$ cat src/rtl/datapath_sequencer_pkg.sv
// Shared state encodings, ALU op codes and widths
// for the datapath sequencer.
package datapath_sequencer_pkg;

  localparam int STATE_W = 4;

  typedef enum logic [STATE_W-1:0] {
    S0  = 4'd0,
    S1  = 4'd1,
    S2  = 4'd2,
    S3  = 4'd3,
    S4  = 4'd4,
    S5  = 4'd5,
    S6  = 4'd6,
    S7  = 4'd7,
    S8  = 4'd8,
    S9  = 4'd9,
    S10 = 4'd10
  } state_e;

  localparam logic [1:0] ALU_PASS  = 2'b00;
  localparam logic [1:0] ALU_SUB   = 2'b01;
  localparam logic [1:0] ALU_ADD   = 2'b10;
  localparam logic [1:0] ALU_SHIFT = 2'b11;

endpackage

$ cat src/rtl/datapath_sequencer_next_state.sv
// Combinational next-state logic for the
// datapath sequencer.
module seq_next_state
  import datapath_sequencer_pkg::*;
(
  input  logic [STATE_W-1:0] state_i,
  input  logic               start_i,
  input  logic               abort_i,
  input  logic               negative_i,
  input  logic               limit_i,
  output logic [STATE_W-1:0] next_o
);

  always_comb begin
    next_o = S0;
    // Abort wins everywhere except idle.
    if (abort_i && state_i != S0) begin
      next_o = S0;
    end else begin
      case (state_i)
        S0:  next_o = start_i ? S1 : S0;
        S1, S2, S3, S4,
        S5, S6, S7, S8:
             next_o = state_i + 4'd1;
        S9:  next_o = (negative_i || limit_i)
                    ? S10 : S3;
        S10: next_o = S0;
        default: next_o = S0;
      endcase
    end
  end

endmodule

$ cat src/rtl/datapath_sequencer.sv
// Eleven-state datapath control sequencer with
// iteration limit, abort and status flags.
module datapath_sequencer #(
  parameter int MAX_ITER = 16,
  parameter int STATE_W  = 4
) (
  input  logic               Clk_i,
  input  logic               Reset_n_i,
  input  logic               Start_i,
  input  logic               Abort_i,
  input  logic               Negative_i,
  output logic [STATE_W-1:0] State_o,
  output logic               LoadA_o,
  output logic               LoadB_o,
  output logic [1:0]         AluOp_o,
  output logic               RegWrite_o,
  output logic               Busy_o,
  output logic               Done_o,
  output logic               Error_o,
  output logic [7:0]         IterCnt_o
);

  import datapath_sequencer_pkg::*;

  logic [STATE_W-1:0] state_q;
  logic [STATE_W-1:0] state_d;
  logic [7:0]         cnt_q;
  logic [7:0]         cnt_d;
  logic               err_q;
  logic               err_d;
  logic               limit;
  logic               start_op;
  logic               loop_back;
  logic               lim_exit;

  assign limit = (cnt_q == 8'(MAX_ITER - 1));

  seq_next_state u_next (
    .state_i    (state_q),
    .start_i    (Start_i),
    .abort_i    (Abort_i),
    .negative_i (Negative_i),
    .limit_i    (limit),
    .next_o     (state_d)
  );

  always_comb begin
    start_op  = (state_q == S0) && (state_d == S1);
    loop_back = (state_q == S9) && (state_d == S3);
    lim_exit  = (state_q == S9) && (state_d == S10)
              && !Negative_i && limit;
    cnt_d = cnt_q;
    err_d = err_q;
    if (start_op) begin
      cnt_d = 8'd0;
      err_d = 1'b0;
    end else begin
      if (loop_back && cnt_q != 8'hFF) begin
        cnt_d = cnt_q + 8'd1;
      end
      if (lim_exit) begin
        err_d = 1'b1;
      end
    end
  end

  always_ff @(posedge Clk_i or negedge Reset_n_i) begin
    if (!Reset_n_i) begin
      state_q <= S0;
      cnt_q   <= 8'd0;
      err_q   <= 1'b0;
    end else begin
      state_q <= state_d;
      cnt_q   <= cnt_d;
      err_q   <= err_d;
    end
  end

  // Moore decode straight off the state register.
  always_comb begin
    LoadA_o    = 1'b0;
    LoadB_o    = 1'b0;
    AluOp_o    = ALU_PASS;
    RegWrite_o = 1'b0;
    Busy_o     = 1'b0;
    Done_o     = 1'b0;
    case (state_q)
      S1: begin LoadA_o = 1'b1; Busy_o = 1'b1; end
      S2: begin LoadB_o = 1'b1; Busy_o = 1'b1; end
      S3: begin AluOp_o = ALU_SUB; Busy_o = 1'b1; end
      S4: begin RegWrite_o = 1'b1; Busy_o = 1'b1; end
      S5: begin AluOp_o = ALU_SHIFT; Busy_o = 1'b1; end
      S6: begin RegWrite_o = 1'b1; Busy_o = 1'b1; end
      S7: begin AluOp_o = ALU_ADD; Busy_o = 1'b1; end
      S8: begin RegWrite_o = 1'b1; Busy_o = 1'b1; end
      S9: Busy_o = 1'b1;
      S10: begin Done_o = 1'b1; Busy_o = 1'b1; end
      default: ;
    endcase
  end

  assign State_o   = state_q;
  assign Error_o   = err_q;
  assign IterCnt_o = cnt_q;

endmodule

$ cat config.mk
export PLATFORM = asap7
export DESIGN_NAME = datapath_sequencer
export DESIGN_NICKNAME = d
export VERILOG_FILES = /design/src/rtl/datapath_sequencer_pkg.sv /design/src/rtl/datapath_sequencer_next_state.sv /design/src/rtl/datapath_sequencer.sv
export SDC_FILE = /design/constraint.sdc
export NUM_CORES = 1
export LEC_CHECK = 0
export ABC_AREA = 1
export BUFFER_PORTS_ARGS = -buffer_cell BUFx2_ASAP7_75t_R
export CORE_MARGIN = 1.5
export CORE_UTILIZATION = 35
export CORNER = TC
export CTS_CLUSTER_DIAMETER = 20
export CTS_CLUSTER_SIZE = 12
export DETAILED_ROUTE_END_ITERATION = 10
export REMOVE_ABC_BUFFERS = 1
export SLEW_MARGIN = 10
export SYNTH_ARGS = -nofsm -noshare
export SYNTH_HDL_FRONTEND = slang
export SYNTH_SLANG_ARGS = --single-unit
$ cat constraint.sdc
# times in ps, capacitances in fF
create_clock -name Clk_i -period 330 [get_ports Clk_i]
set_clock_uncertainty 15 [all_clocks]
set_input_delay 33 -clock Clk_i [delete_from_list [all_inputs] [get_ports Clk_i]]
set_output_delay 33 -clock Clk_i [all_outputs]
set_load 1 [all_outputs]
# [After elaboration in Yosys (flattened, before gate mapping)]
# Cells that the tools add are included.
[classes] n_addsub=2 eq_ne=15 mux=14 n_reduce_logical=16
[op_table] cell="equality test 4 x 3 -> 1 bit, second input constant" n=4
[op_table] cell="equality test 4 bit, second input constant" n=4
[op_table] cell="2-to-1 mux 8 bit" n=2
[op_table] cell="equality test 4 x 2 -> 1 bit, second input constant" n=3
[op_table] cell="one-hot mux 4 bit (3 select lines)" n=1
[op_table] cell="OR reduction 10 bit" n=1
[op_table] cell="adder 8 x 1 -> 8 bit, second input constant" n=1
[op_table] cell="equality test 4 x 1 -> 1 bit, second input constant" n=2
[op_table] cell="equality test 8 x 4 -> 1 bit, second input constant" n=1
[op_table] cell="2-to-1 mux 1 bit" n=8
[op_table] cell="2-to-1 mux 4 bit" n=2
[op_table] cell="inequality test 8 bit, second input constant" n=1
[op_table] cell="OR reduction 8 bit" n=1
[op_table] cell="logical AND 1 bit" n=7
[op_table] cell="one-hot mux 2 bit (3 select lines)" n=1
[op_table] cell="adder 4 x 1 -> 4 bit, second input constant" n=1
[op_table] cell="zero test 4 bit" n=1
[op_table] cell="nonzero test 2 bit" n=2
[op_table] cell="nonzero test 4 bit" n=1
[op_table] cell="OR reduction 3 bit" n=1
[op_table] cell="zero test 1 bit" n=1
[op_table] cell="logical OR 1 bit" n=1
[word_totals] register_bits=13 out_inout_bits=20 wordCells=50

# [Depth between registers and ports, before layout]
# Gate-level depths: netlist of the first run.
[depth] ltp_word=11 mapped_depth=10

# [By module]
# A second synthesis of the first run with hierarchy kept.
[hier_totals] hier_cells=133 hier_area_um2=16.869
[modules_own_cells] module="datapath_sequencer" n_inst=1 cells_per_inst=106 area_each_um2=13.836
[modules_own_cells] module="seq_next_state" n_inst=1 cells_per_inst=27 area_each_um2=3.033

# [Least setup slack after synthesis of the first run]
# Ideal clock, no wire load.
[synth_timing] path_kind="flip-flop to flip-flop" from="reg cnt_q[0], in the netlist IterCnt_o[0]" to="reg cnt_q[0], in the netlist IterCnt_o[0]" arrival_time_ps=262.7 t_required_ps=293.9 slack_ps=31.2 stages_incl_launch_ff=8 n_path_buf=0 period_less_slack_ps=298.8 cell_sequence="DFFASRHQNx1 > NOR2x2 > NAND3x2 > NOR3x1 > AOI21x1 > NAND2x2 > AND2x4 > NOR2x2"
[synth_via] elab_chain_cells=9 elab_cells_between_ends=15
[synth_rtl] item="start, declared" line="datapath_sequencer.sv:27" text="logic [7:0] cnt_q;"
[synth_rtl] item="start signal, assigned" line="datapath_sequencer.sv:74" text="cnt_q <= cnt_d;"
[synth_rtl] item="equality test 8 x 4 -> 1 bit" line="datapath_sequencer.sv:36" text="assign limit = (cnt_q == 8'(MAX_ITER - 1));"
[synth_rtl] item="logical OR 1 bit" line="datapath_sequencer_next_state.sv:25" text="S9: next_o = (negative_i || limit_i)"
[synth_rtl] item="2-to-1 mux 4 bit" line="datapath_sequencer_next_state.sv:26" text="? S10 : S3;"
[synth_rtl] item="one-hot mux 4 bit (3 select lines)" line="datapath_sequencer_next_state.sv:20" text="case (state_i)"
[synth_rtl] item="2-to-1 mux 4 bit" line="datapath_sequencer_next_state.sv:17" text="if (abort_i && state_i != S0) begin"
[synth_rtl] item="equality test 4 x 2 -> 1 bit" line="datapath_sequencer.sv:49" text="loop_back = (state_q == S9) && (state_d == S3);"
[synth_rtl] item="logical AND 1 bit" line="datapath_sequencer.sv:49"
[synth_rtl] item="logical AND 1 bit" line="datapath_sequencer.sv:58" text="if (loop_back && cnt_q != 8'hFF) begin"
[synth_rtl] item="nonzero test 2 bit (no source line)"
# Several ways; a longest one is shown, not always the timed one. The select of a mux whose other input is x is not followed.
# A chain may end at the register's enable or synchronous reset.

# [Final worst setup path of the first run]
[layout_timing] from="reg state_q[0], in the netlist State_o[0]" to="out Busy_o"
[layout_via] elab_chain_cells=3 elab_cells_between_ends=12
[layout_rtl] item="start, declared" line="datapath_sequencer.sv:25" text="logic [STATE_W-1:0] state_q;"
[layout_rtl] item="start signal, assigned" line="datapath_sequencer.sv:73" text="state_q <= state_d;"
[layout_rtl] item="equality test 4 bit, or another cell as far along" line="datapath_sequencer.sv:87" text="case (state_q)"
[layout_rtl] item="OR reduction 10 bit (no source line) (*)"
[layout_rtl] item="2-to-1 mux 1 bit (*)" line="datapath_sequencer.sv:87"
[layout_rtl] item="end, declared" line="datapath_sequencer.sv:17" text="output logic Busy_o,"
# Mark *: on every way between the ends. The rest lies on a longest branch, timed or not.

==> results.cfg, run 1 <==
[clock_tree]
postCtsResizedCells = 0
numCtsBuffers = 3
htreeDepth = 1
root_buffer = BUFx2
clock_path_buffers = 2
tritoncts = built
cts.sinks = 13
path_clk_slew_ps = 25
clock_latency_ps = 42

[logic_synthesis]
syn_area_um2 = 17.0
ys_top_cells_by_area = DFFASRHQNx1, OAI21x1, NAND3x1, INVx1, NAND2x2
netlist_top_cells_count = INVx1, DFFASRHQNx1, OAI21x1, NOR2x1, NAND2x1
synth_flop_cell = DFFASRHQNx1
synth-async-reset-ratio_pct = 100
yosys_register_bits = 13
yosys_warnings = 1
syn_area_per_cell_um2 = 0.132
synth_top_area_share_pct = 29.0
synthCells = 129
ys_seq_area_share_pct = 29.0
yosysUniqueCellTypes = 28
post-synth-top-area-cell = DFFASRHQNx1
synth.most_common_cell = INVx1

[worst_setup_path]
path_cells = BUFx3 > NOR2x1 > NOR2x1 > INVx1 > AOI21x1 > BUFx2
required_ps = 282
timing.critical_path.from = State_o[0]
regToRegSetupSlack_ps = 23
crit_top_cell = NOR2x1
crit_path_end = Busy_o
worst_ep_arrival_time_ps = 263
max_stage_delay_ps = 94
r2r-start = State_o[0]
critPathKind = flip-flop to output pin
r2r_cells = 7
worstSetupEndpointType = output pin
crit_fanout = 4
cp-start-kind = flip-flop
rr_endpoint = IterCnt_o[2]
critical-path-slowest-cell = DFFASRHQNx1

[timing]
fin_crit_ps = 311
drv_slew = 0
fin_setup_tns_ps = 0
hold_viol_final = 0
worst_slew_pin_slew_ps = 85.1
setup_viol = 0
slew_headroom_pct = 73.4
max_freq_ghz = 3.22
rsz0062_at_grt = no
fin_crit_sh_pct = 94.2

[outcome]
status = completed

[pwr]
pwr-share-comb_pct = 69.0
p_int_uw = 140
sw_frac_of_total_pct = 53.9
p_clk_share_pct = 9.1
seqPwrFrac_pct = 21.9
power.switching_uw = 163
total_power_uw = 303
power_density_nw_per_um2 = 14200
p_leak_nw = 16.7
ir_drop_mv = 3.01

[floorplan]
die_y_um = 9.97
dieArea_um2 = 99.4
coreArea_um2 = 46.7
die_x_um = 9.97
rows = 25
boundaryPins = 25
start_util_pct = 36.5

[placed_design]
dpl-instance-area_um2 = 21.0
dp.final_hpwl_um = 283
gp_congestion = 0.494
io_buffers = 24

[final_layout]
num_antenna_cells = 0
fin_util_pct = 45.8
layout.nets = 182
syn_to_final_growth_pct = 25.7
drive_gt1_share_pct = 38.6
final_area_um2 = 21.4

[route]
drt_pass1_iterations = 2
detail_route.iter0.violations = 4
postRouteAntennaNets = 0
vias = 1186
remaining_drc_errors = 0
wl_per_cell_um = 1.46
vias_per_cell = 5.25
drt_wl_total_um = 330

[job]
drv_cap = 0

[min_path]
hp-class = input pin to asynchronous set/reset pin

[grt]
grt_use_total_pct = 4.30
grt_remaining_overflow = 0
grt_pass1_vias = 1165
grt_start_max_net_pins = 14
grt_pass1_wl_um = 563
per-layer routing:
metal  part of all wire (%)  GRT usage (%)  routed length (um)
M4                      5.8           1.84                  19
M3                       51           8.97                 169
M2                       40           9.05                 132
M5                      2.4          0.845                   8
M6                        0              0                   0
M7                        0              0                   0
cells by family (layout without fill, tap and decap cells):
| kind of cell | count (synthesis) | in the layout | share of synthesized area, % |
|---|---|---|---|
| AOI/OAI and AO/OA | 28 | 28 | 18.8 |
| xor gates and xnor gates | 5 | 5 | 4.71 |
| buffers and inverters | 30 | 65 | 11.3 |
| DFF | 13 | 13 | 29.0 |
| other | 1 | 13 | 0.257 |
| and+or+nand+nor | 52 | 52 | 36.0 |
area by class of cell:
type | count | area [um^2]
Fill cell | 256 | 25.3
Multi-Input combinational cell | 85 | 10.1
Sequential cell | 13 | 4.93
Tie cell | 13 | 0.569
Clock buffer | 4 | 0.292
Tap cell | 50 | 1.46
Timing Repair Buffer | 34 | 2.60
Inverter | 27 | 1.43
worst min path at each step:
stage,slack (ps),cells after the start,to,startpoint
6_report,7,3,IterCnt_o[1],Reset_n_i
5_1_grt,7,3,IterCnt_o[1],Reset_n_i
4_1_cts,6,3,IterCnt_o[1],Reset_n_i
3_5_place_dp,26,1,IterCnt_o[0],Reset_n_i
3_3_place_gp,26,1,IterCnt_o[0],Reset_n_i
2_1_floorplan,-3,0,Error_o,Reset_n_i
timing repair:
action	in CTS	in global routing
hold buffers	2	0
endpoints found under the hold margin	13	0
setup buffers	0	0
power by group through the flow:
stage          Clock, mW  Combinational [mW]  Sequential [mW]
3_5_place_dp           0               0.212           0.0677
5_1_grt           0.0301               0.222           0.0673
6_report          0.0277               0.209           0.0663
2_1_floorplan          0               0.154           0.0687
4_1_cts           0.0284               0.213           0.0666
3_3_place_gp           0               0.210           0.0674
per-stage QoR:
| step | instances | hold slack (ps) | setup slack [ps] |
|---|---|---|---|
| 2_1_floorplan | 138 | -3.16 | 3.67 |
| 3_3_place_gp | 220 | 25.8 | 26.9 |
| 3_5_place_dp | 220 | 26.3 | 24.7 |
| 4_1_cts | 226 | 6.48 | 17.7 |
| 5_1_grt | 226 | 7.21 | 10.1 |
| 6_report | 226 | 6.98 | 19.2 |
critical path: cells and delay by family (launching register included):
family / cells / cell delay (ps)
compound gates: 1 / 11
buf+inv: 3 / 76
flops: 1 / 94
simple gates: 2 / 39
flip-flops by register name, indices dropped and copies added (netlist names):
| name | flops |
|---|---|
| Error_o | 1 |
| IterCnt_o | 8 |
| State_o | 4 |
cells in the final DEF (no fill, tap or decap), drive strengths merged:
| cell type | instances |
|---|---|
| AND2 | 3 |
| AND3 | 7 |
| AND4 | 1 |
| AO21 | 5 |
| AOI21 | 5 |
| AOI211 | 2 |
| BUF | 38 |
| DFFASRHQN | 13 |
| INV | 27 |
| NAND2 | 15 |
| NAND3 | 7 |
| NOR2 | 15 |
| NOR3 | 3 |
| OA21 | 3 |
| OAI21 | 13 |
| OR3 | 1 |
| TIEHI | 13 |
| XOR2 | 5 |
Power figures use the tool's default switching activity.
==> run 2, diff against run 1 <==
MAX_ROUTING_LAYER = M5   (was default)
==> run 2 against run 1 <==
  * Combinational power is essentially flat
  * Clock-buffer cell count is the same
  * Global-route usage grew 1.3 points
  * Routed wire length is the same
  * Worst hold slack lost 0.10 ps
  * Non-clock buffer count is the same
  * Cell area is the same
  * Critical path depth is the same
  * Maximum frequency is essentially flat
  * Largest cell class unchanged
==> results.cfg, run 2 (synthesized netlist as in run 1, its figures left out) <==
[placed_design]
dp.final_hpwl_um = 283
dpl-instance-area_um2 = 21.0
gp_congestion = 0.544
io_buffers = 24
place_ws_ps = 26.0

[route]
drt_pass1_iterations = 2
postRouteAntennaNets = 0
vias_per_cell = 5.34
drt_wl_total_um = 330
detail_route.iter0.violations = 13
wl_per_cell_um = 1.46
remaining_drc_errors = 0
vias = 1207

[min_path]
hp-class = input pin to asynchronous set/reset pin

[pwr]
p_int_uw = 140
power_density_nw_per_um2 = 14200
p_clk_share_pct = 9.2
pwr-share-comb_pct = 68.9
total_power_uw = 303
sw_frac_of_total_pct = 53.9
seqPwrFrac_pct = 21.9
power.switching_uw = 163
ir_drop_mv = 2.98
p_leak_nw = 16.7

[final_layout]
largest_reg_flops = 8
final_cell_mix = BUFx2, INVx1, DFFASRHQNx1, TIEHIx1, OAI21x1
syn_to_final_growth_pct = 25.7
layout.nets = 182
drive_gt1_share_pct = 38.6
num_antenna_cells = 0
final_area_um2 = 21.4
final_common_cell = BUFx2

[outcome]
status = completed

[clock_tree]
postCtsResizedCells = 0
path_clk_slew_ps = 25
postCtsSetupBuffers = 0
clock_path_buffers = 2
cts.sinks = 13
cts_hold_buffers = 2
htreeDepth = 1
tritoncts = built
root_buffer = BUFx2
numCtsBuffers = 3
clock_latency_ps = 42

[floorplan]
coreArea_um2 = 46.7
boundaryPins = 25
dieArea_um2 = 99.4
rows = 25
die_x_um = 9.97
die_y_um = 9.97
start_util_pct = 36.5

[worst_setup_path]
r2r-start = State_o[0]
required_ps = 282
regToRegSetupSlack_ps = 23
timing.critical_path.from = State_o[0]
rr_endpoint = IterCnt_o[2]
r2r_cells = 7
worstSetupEndpointType = output pin
worst_ep_arrival_time_ps = 263
crit_path_end = Busy_o
critPathKind = flip-flop to output pin
cp-start-kind = flip-flop
crit_fanout = 4

[timing]
holdWs_ps = 6.88
fin_crit_ps = 311
hold_viol_final = 0
rsz0062_at_grt = no
slew_headroom_pct = 73.4
setup_viol = 0
fin_crit_sh_pct = 94.2
final.setup.worst_slack_ps = 19.0
fin_setup_tns_ps = 0
drv_slew = 0
max_freq_ghz = 3.22
worst_slew_pin_slew_ps = 85.2

[grt]
grt_pass1_wl_um = 551
grt_pass1_vias = 1168
grt_remaining_overflow = 0
grt_start_max_net_pins = 14
grt_use_total_pct = 5.58

[job]
drv_cap = 0
-- run 2: layer usage --
metal / track usage (%) / wire length, um / share of wire [%] / vias to the layer above
M7: - / 0 / 0 / -
M6: - / 0 / 0 / 0
M5: 1.01 / 10 / 3.0 / 0
M4: 1.84 / 19 / 5.8 / 14
M3: 9.01 / 172 / 52 / 45
M2: 8.87 / 127 / 38 / 662
M1: - / - / - / 486
-- run 2: power groups by stage --
stage | logic, mW | clock network [mW] | registers, mW
floorplan | 0.154 | 0 | 0.0687
global placement | 0.210 | 0 | 0.0674
detailed placement | 0.211 | 0 | 0.0677
CTS | 0.212 | 0.0284 | 0.0666
global route | 0.221 | 0.0301 | 0.0672
finish | 0.209 | 0.0278 | 0.0664
-- run 2: worst min path at each step --
stage,end,slack [ps],cells past startpoint
after floorplan,Error_o,-3,0
after global placement,IterCnt_o[0],26,1
after detailed placement,IterCnt_o[0],26,1
after CTS,IterCnt_o[1],6,3
after global routing,IterCnt_o[1],7,3
final,IterCnt_o[6],7,3
-- run 2: metrics by stage --
step / instances / utilization (%)
after CTS: 226 / 45.8
after floorplan: 138 / -
final: 226 / 45.8
after detailed placement: 220 / 44.9
after global routing: 226 / 45.8
after global placement: 220 / 44.9
-- run 2: layout make-up --
cell class              count  area, um^2
clock buffers               4       0.292
fillers                   264        25.3
inverters                  27        1.43
multi-input cells          85        10.1
flip-flops and latches     13        4.93
well taps                  50        1.46
tie cells                  13       0.569
repair buffers             34        2.60
-- run 2: critical path, stage by stage (launching register included) --
cell and delay (ps):
DFFASRHQNx1 95, BUFx3 37, NOR2x1 19, NOR2x1 20, INVx1 17, AOI21x1 11
BUFx2 21
==> run 3, diff against run 2 <==
CELL_PAD_IN_SITES_DETAIL_PLACEMENT = 0   (was default)
CELL_PAD_IN_SITES_GLOBAL_PLACEMENT = 1   (was default)
PLACE_DENSITY_LB_ADDON = 0.1   (was default)
clock period = 280 ps   (was 330 ps; I/O delays follow)
==> run 3 against run 2 <==
  * Critical path depth increased by 4
  * Global-route usage increased by 0.31 points
  * Non-clock buffer count increased by 29
  * Setup slack got worse by 17 ps
  * Highest routed layer unchanged
  * Sequential power decreased by 4.8%
==> results.cfg, run 3 (synthesized netlist as in run 1, its figures left out) <==
[clock_tree]
root_buffer = BUFx2
clock_latency_ps = 42
htreeDepth = 1
cts.sinks = 13
tritoncts = built
path_clk_slew_ps = 25
numCtsBuffers = 3
clock_path_buffers = 2

[job]
drv_cap = 0

[floorplan]
coreArea_um2 = 46.7
start_util_pct = 36.5
die_x_um = 9.97
boundaryPins = 25
dieArea_um2 = 99.4
die_y_um = 9.97
rows = 25

[worst_setup_path]
critPathBufInv = 4
path_cells = BUFx6f > INVx5 > NAND2x2 > NOR2x2 > BUFx6f > INVx3 > AOI21x1 > NAND2x2 > AND2x4 > NOR2x2
r2r_cells = 10
worst_ep_arrival_time_ps = 289
cp_top_family = simple AND/OR/NAND/NOR gates
critPathKind = flip-flop to flip-flop
timing.critical_path.from = State_o[3]
max_stage_delay_ps = 75
required_ps = 291
r2r-start = State_o[3]
crit_cells = 10
critical-path-slowest-cell = DFFASRHQNx1
worstSetupEndpointType = flip-flop
crit_fanout = 4
cp-start-kind = flip-flop

[outcome]
status = completed

[final_layout]
final_cell_mix = BUFx2, BUFx3, INVx1
fin_util_pct = 52.9
largest_reg_flops = 8
fin_cells = 255
num_antenna_cells = 0
final_common_cell = BUFx2
layout.nets = 211
syn_to_final_growth_pct = 45.0
drive_gt1_share_pct = 49.3

[placed_design]
place_ws_ps = -11.9
gp_congestion = 0.509
io_buffers = 24
dp.final_hpwl_um = 292
dp.cells = 239

[route]
vias = 1325
detail_route.iter0.violations = 26
vias_per_cell = 5.20
drt_pass1_iterations = 3
drt_wl_total_um = 350
postRouteAntennaNets = 0
remaining_drc_errors = 0
wl_per_cell_um = 1.37

[pwr]
p_clk_share_pct = 7.6
power_density_nw_per_um2 = 17700
power.switching_uw = 213
sw_frac_of_total_pct = 48.7
seqPwrFrac_pct = 14.5
pwr-share-comb_pct = 78.0
p_int_uw = 224
ir_drop_mv = 3.25
p_leak_nw = 23.1

[timing]
holdWs_ps = 1.89
fin_crit_ps = 278
setup_viol = 0
fin_crit_sh_pct = 99.3
slew_headroom_pct = 80.3
final.setup.worst_slack_ps = 2.04
hold_viol_final = 0
rsz0062_at_grt = yes
max_freq_ghz = 3.60
worst_slew_pin_slew_ps = 63.1
drv_slew = 0

[grt]
grt_start_max_net_pins = 14
grt_remaining_overflow = 0
grt_use_total_pct = 5.90
grt_pass1_vias = 1264
grt_pass1_wl_um = 576

[min_path]
hp-class = input pin to asynchronous set/reset pin
run 3: changes by cell type in the layout (fill, tap and decap cells not counted):
cell,previous run,this run
NAND3x1,6,5
NOR2x1,10,8
NOR2x2,5,7
BUFx3,8,29
NAND3x2,1,2
INVx4,1,0
INVx2,3,4
BUFx6f,0,8
INVx5,0,1
INVx1,20,19
run 3: worst reg2reg max path, stage by stage (launching register included):
cell and delay, ps:
DFFASRHQNx1 75, BUFx6f 28, INVx5 9, NAND2x2 13, NOR2x2 18, BUFx6f 20, INVx3 6, AOI21x1 25
NAND2x2 18, AND2x4 26, NOR2x2 9
run 3: layer usage:
| layer | wire length [um] | part of all wire [%] | vias up | track usage [%] |
|---|---|---|---|---|
| M5 | 18 | 5.1 | 0 | 1.61 |
| M6 | 0 | 0 | 0 | - |
| M7 | 0 | 0 | - | - |
| M1 | - | - | 543 | - |
| M2 | 154 | 44 | 708 | 11.0 |
| M4 | 20 | 5.7 | 19 | 1.67 |
| M3 | 156 | 45 | 55 | 7.91 |
run 3: power by group through the flow:
stage	sequential [mW]	combinational [mW]	clock [mW]
finish	0.0632	0.341	0.0331
global route	0.0638	0.358	0.0366
CTS	0.0634	0.315	0.0345
detailed placement	0.0670	0.306	0
global placement	0.0667	0.307	0
floorplan	0.0809	0.181	0
run 3: path summary, 6_finish.rpt:
kind                                 to  slack, ps
max                        IterCnt_o[0]          2
min                             Error_o          2
max reg2reg                IterCnt_o[0]          2
min reg2reg                     Error_o         55
max in group asynchronous    State_o[3]        229
min in group Clk_i           State_o[0]         11
run 3: area by class of cell:
type,instances,area [um^2]
clock buffers,4,0.292
fillers,260,22.0
inverters,27,1.46
multi-input cells,85,10.4
flip-flops and latches,13,4.93
well taps,50,1.46
tie cells,13,0.569
repair buffers,63,5.60
run 3: repair_timing:
| action | 4_1_cts | 5_1_grt |
|---|---|---|
| setup buffers | 2 | 8 |
| pin swaps | 2 | 9 |
| cloned | 0 | 0 |
| hold buffers | 2 | 0 |
| gates resized for setup | 0 | 7 |
| endpoints found under the setup margin | 8 | 11 |
| endpoints found under the hold margin | 13 | 0 |
run 3: through the flow:
step | cell area, um^2 | power (mW) | TNS, ps
floorplan | 17.0 | 0.262 | -264
global placement | 22.9 | 0.373 | -32.0
detailed placement | 22.9 | 0.373 | -19.2
CTS | 23.5 | 0.413 | -5.92
global route | 24.7 | 0.459 | -57.7
finish | 24.7 | 0.437 | 0
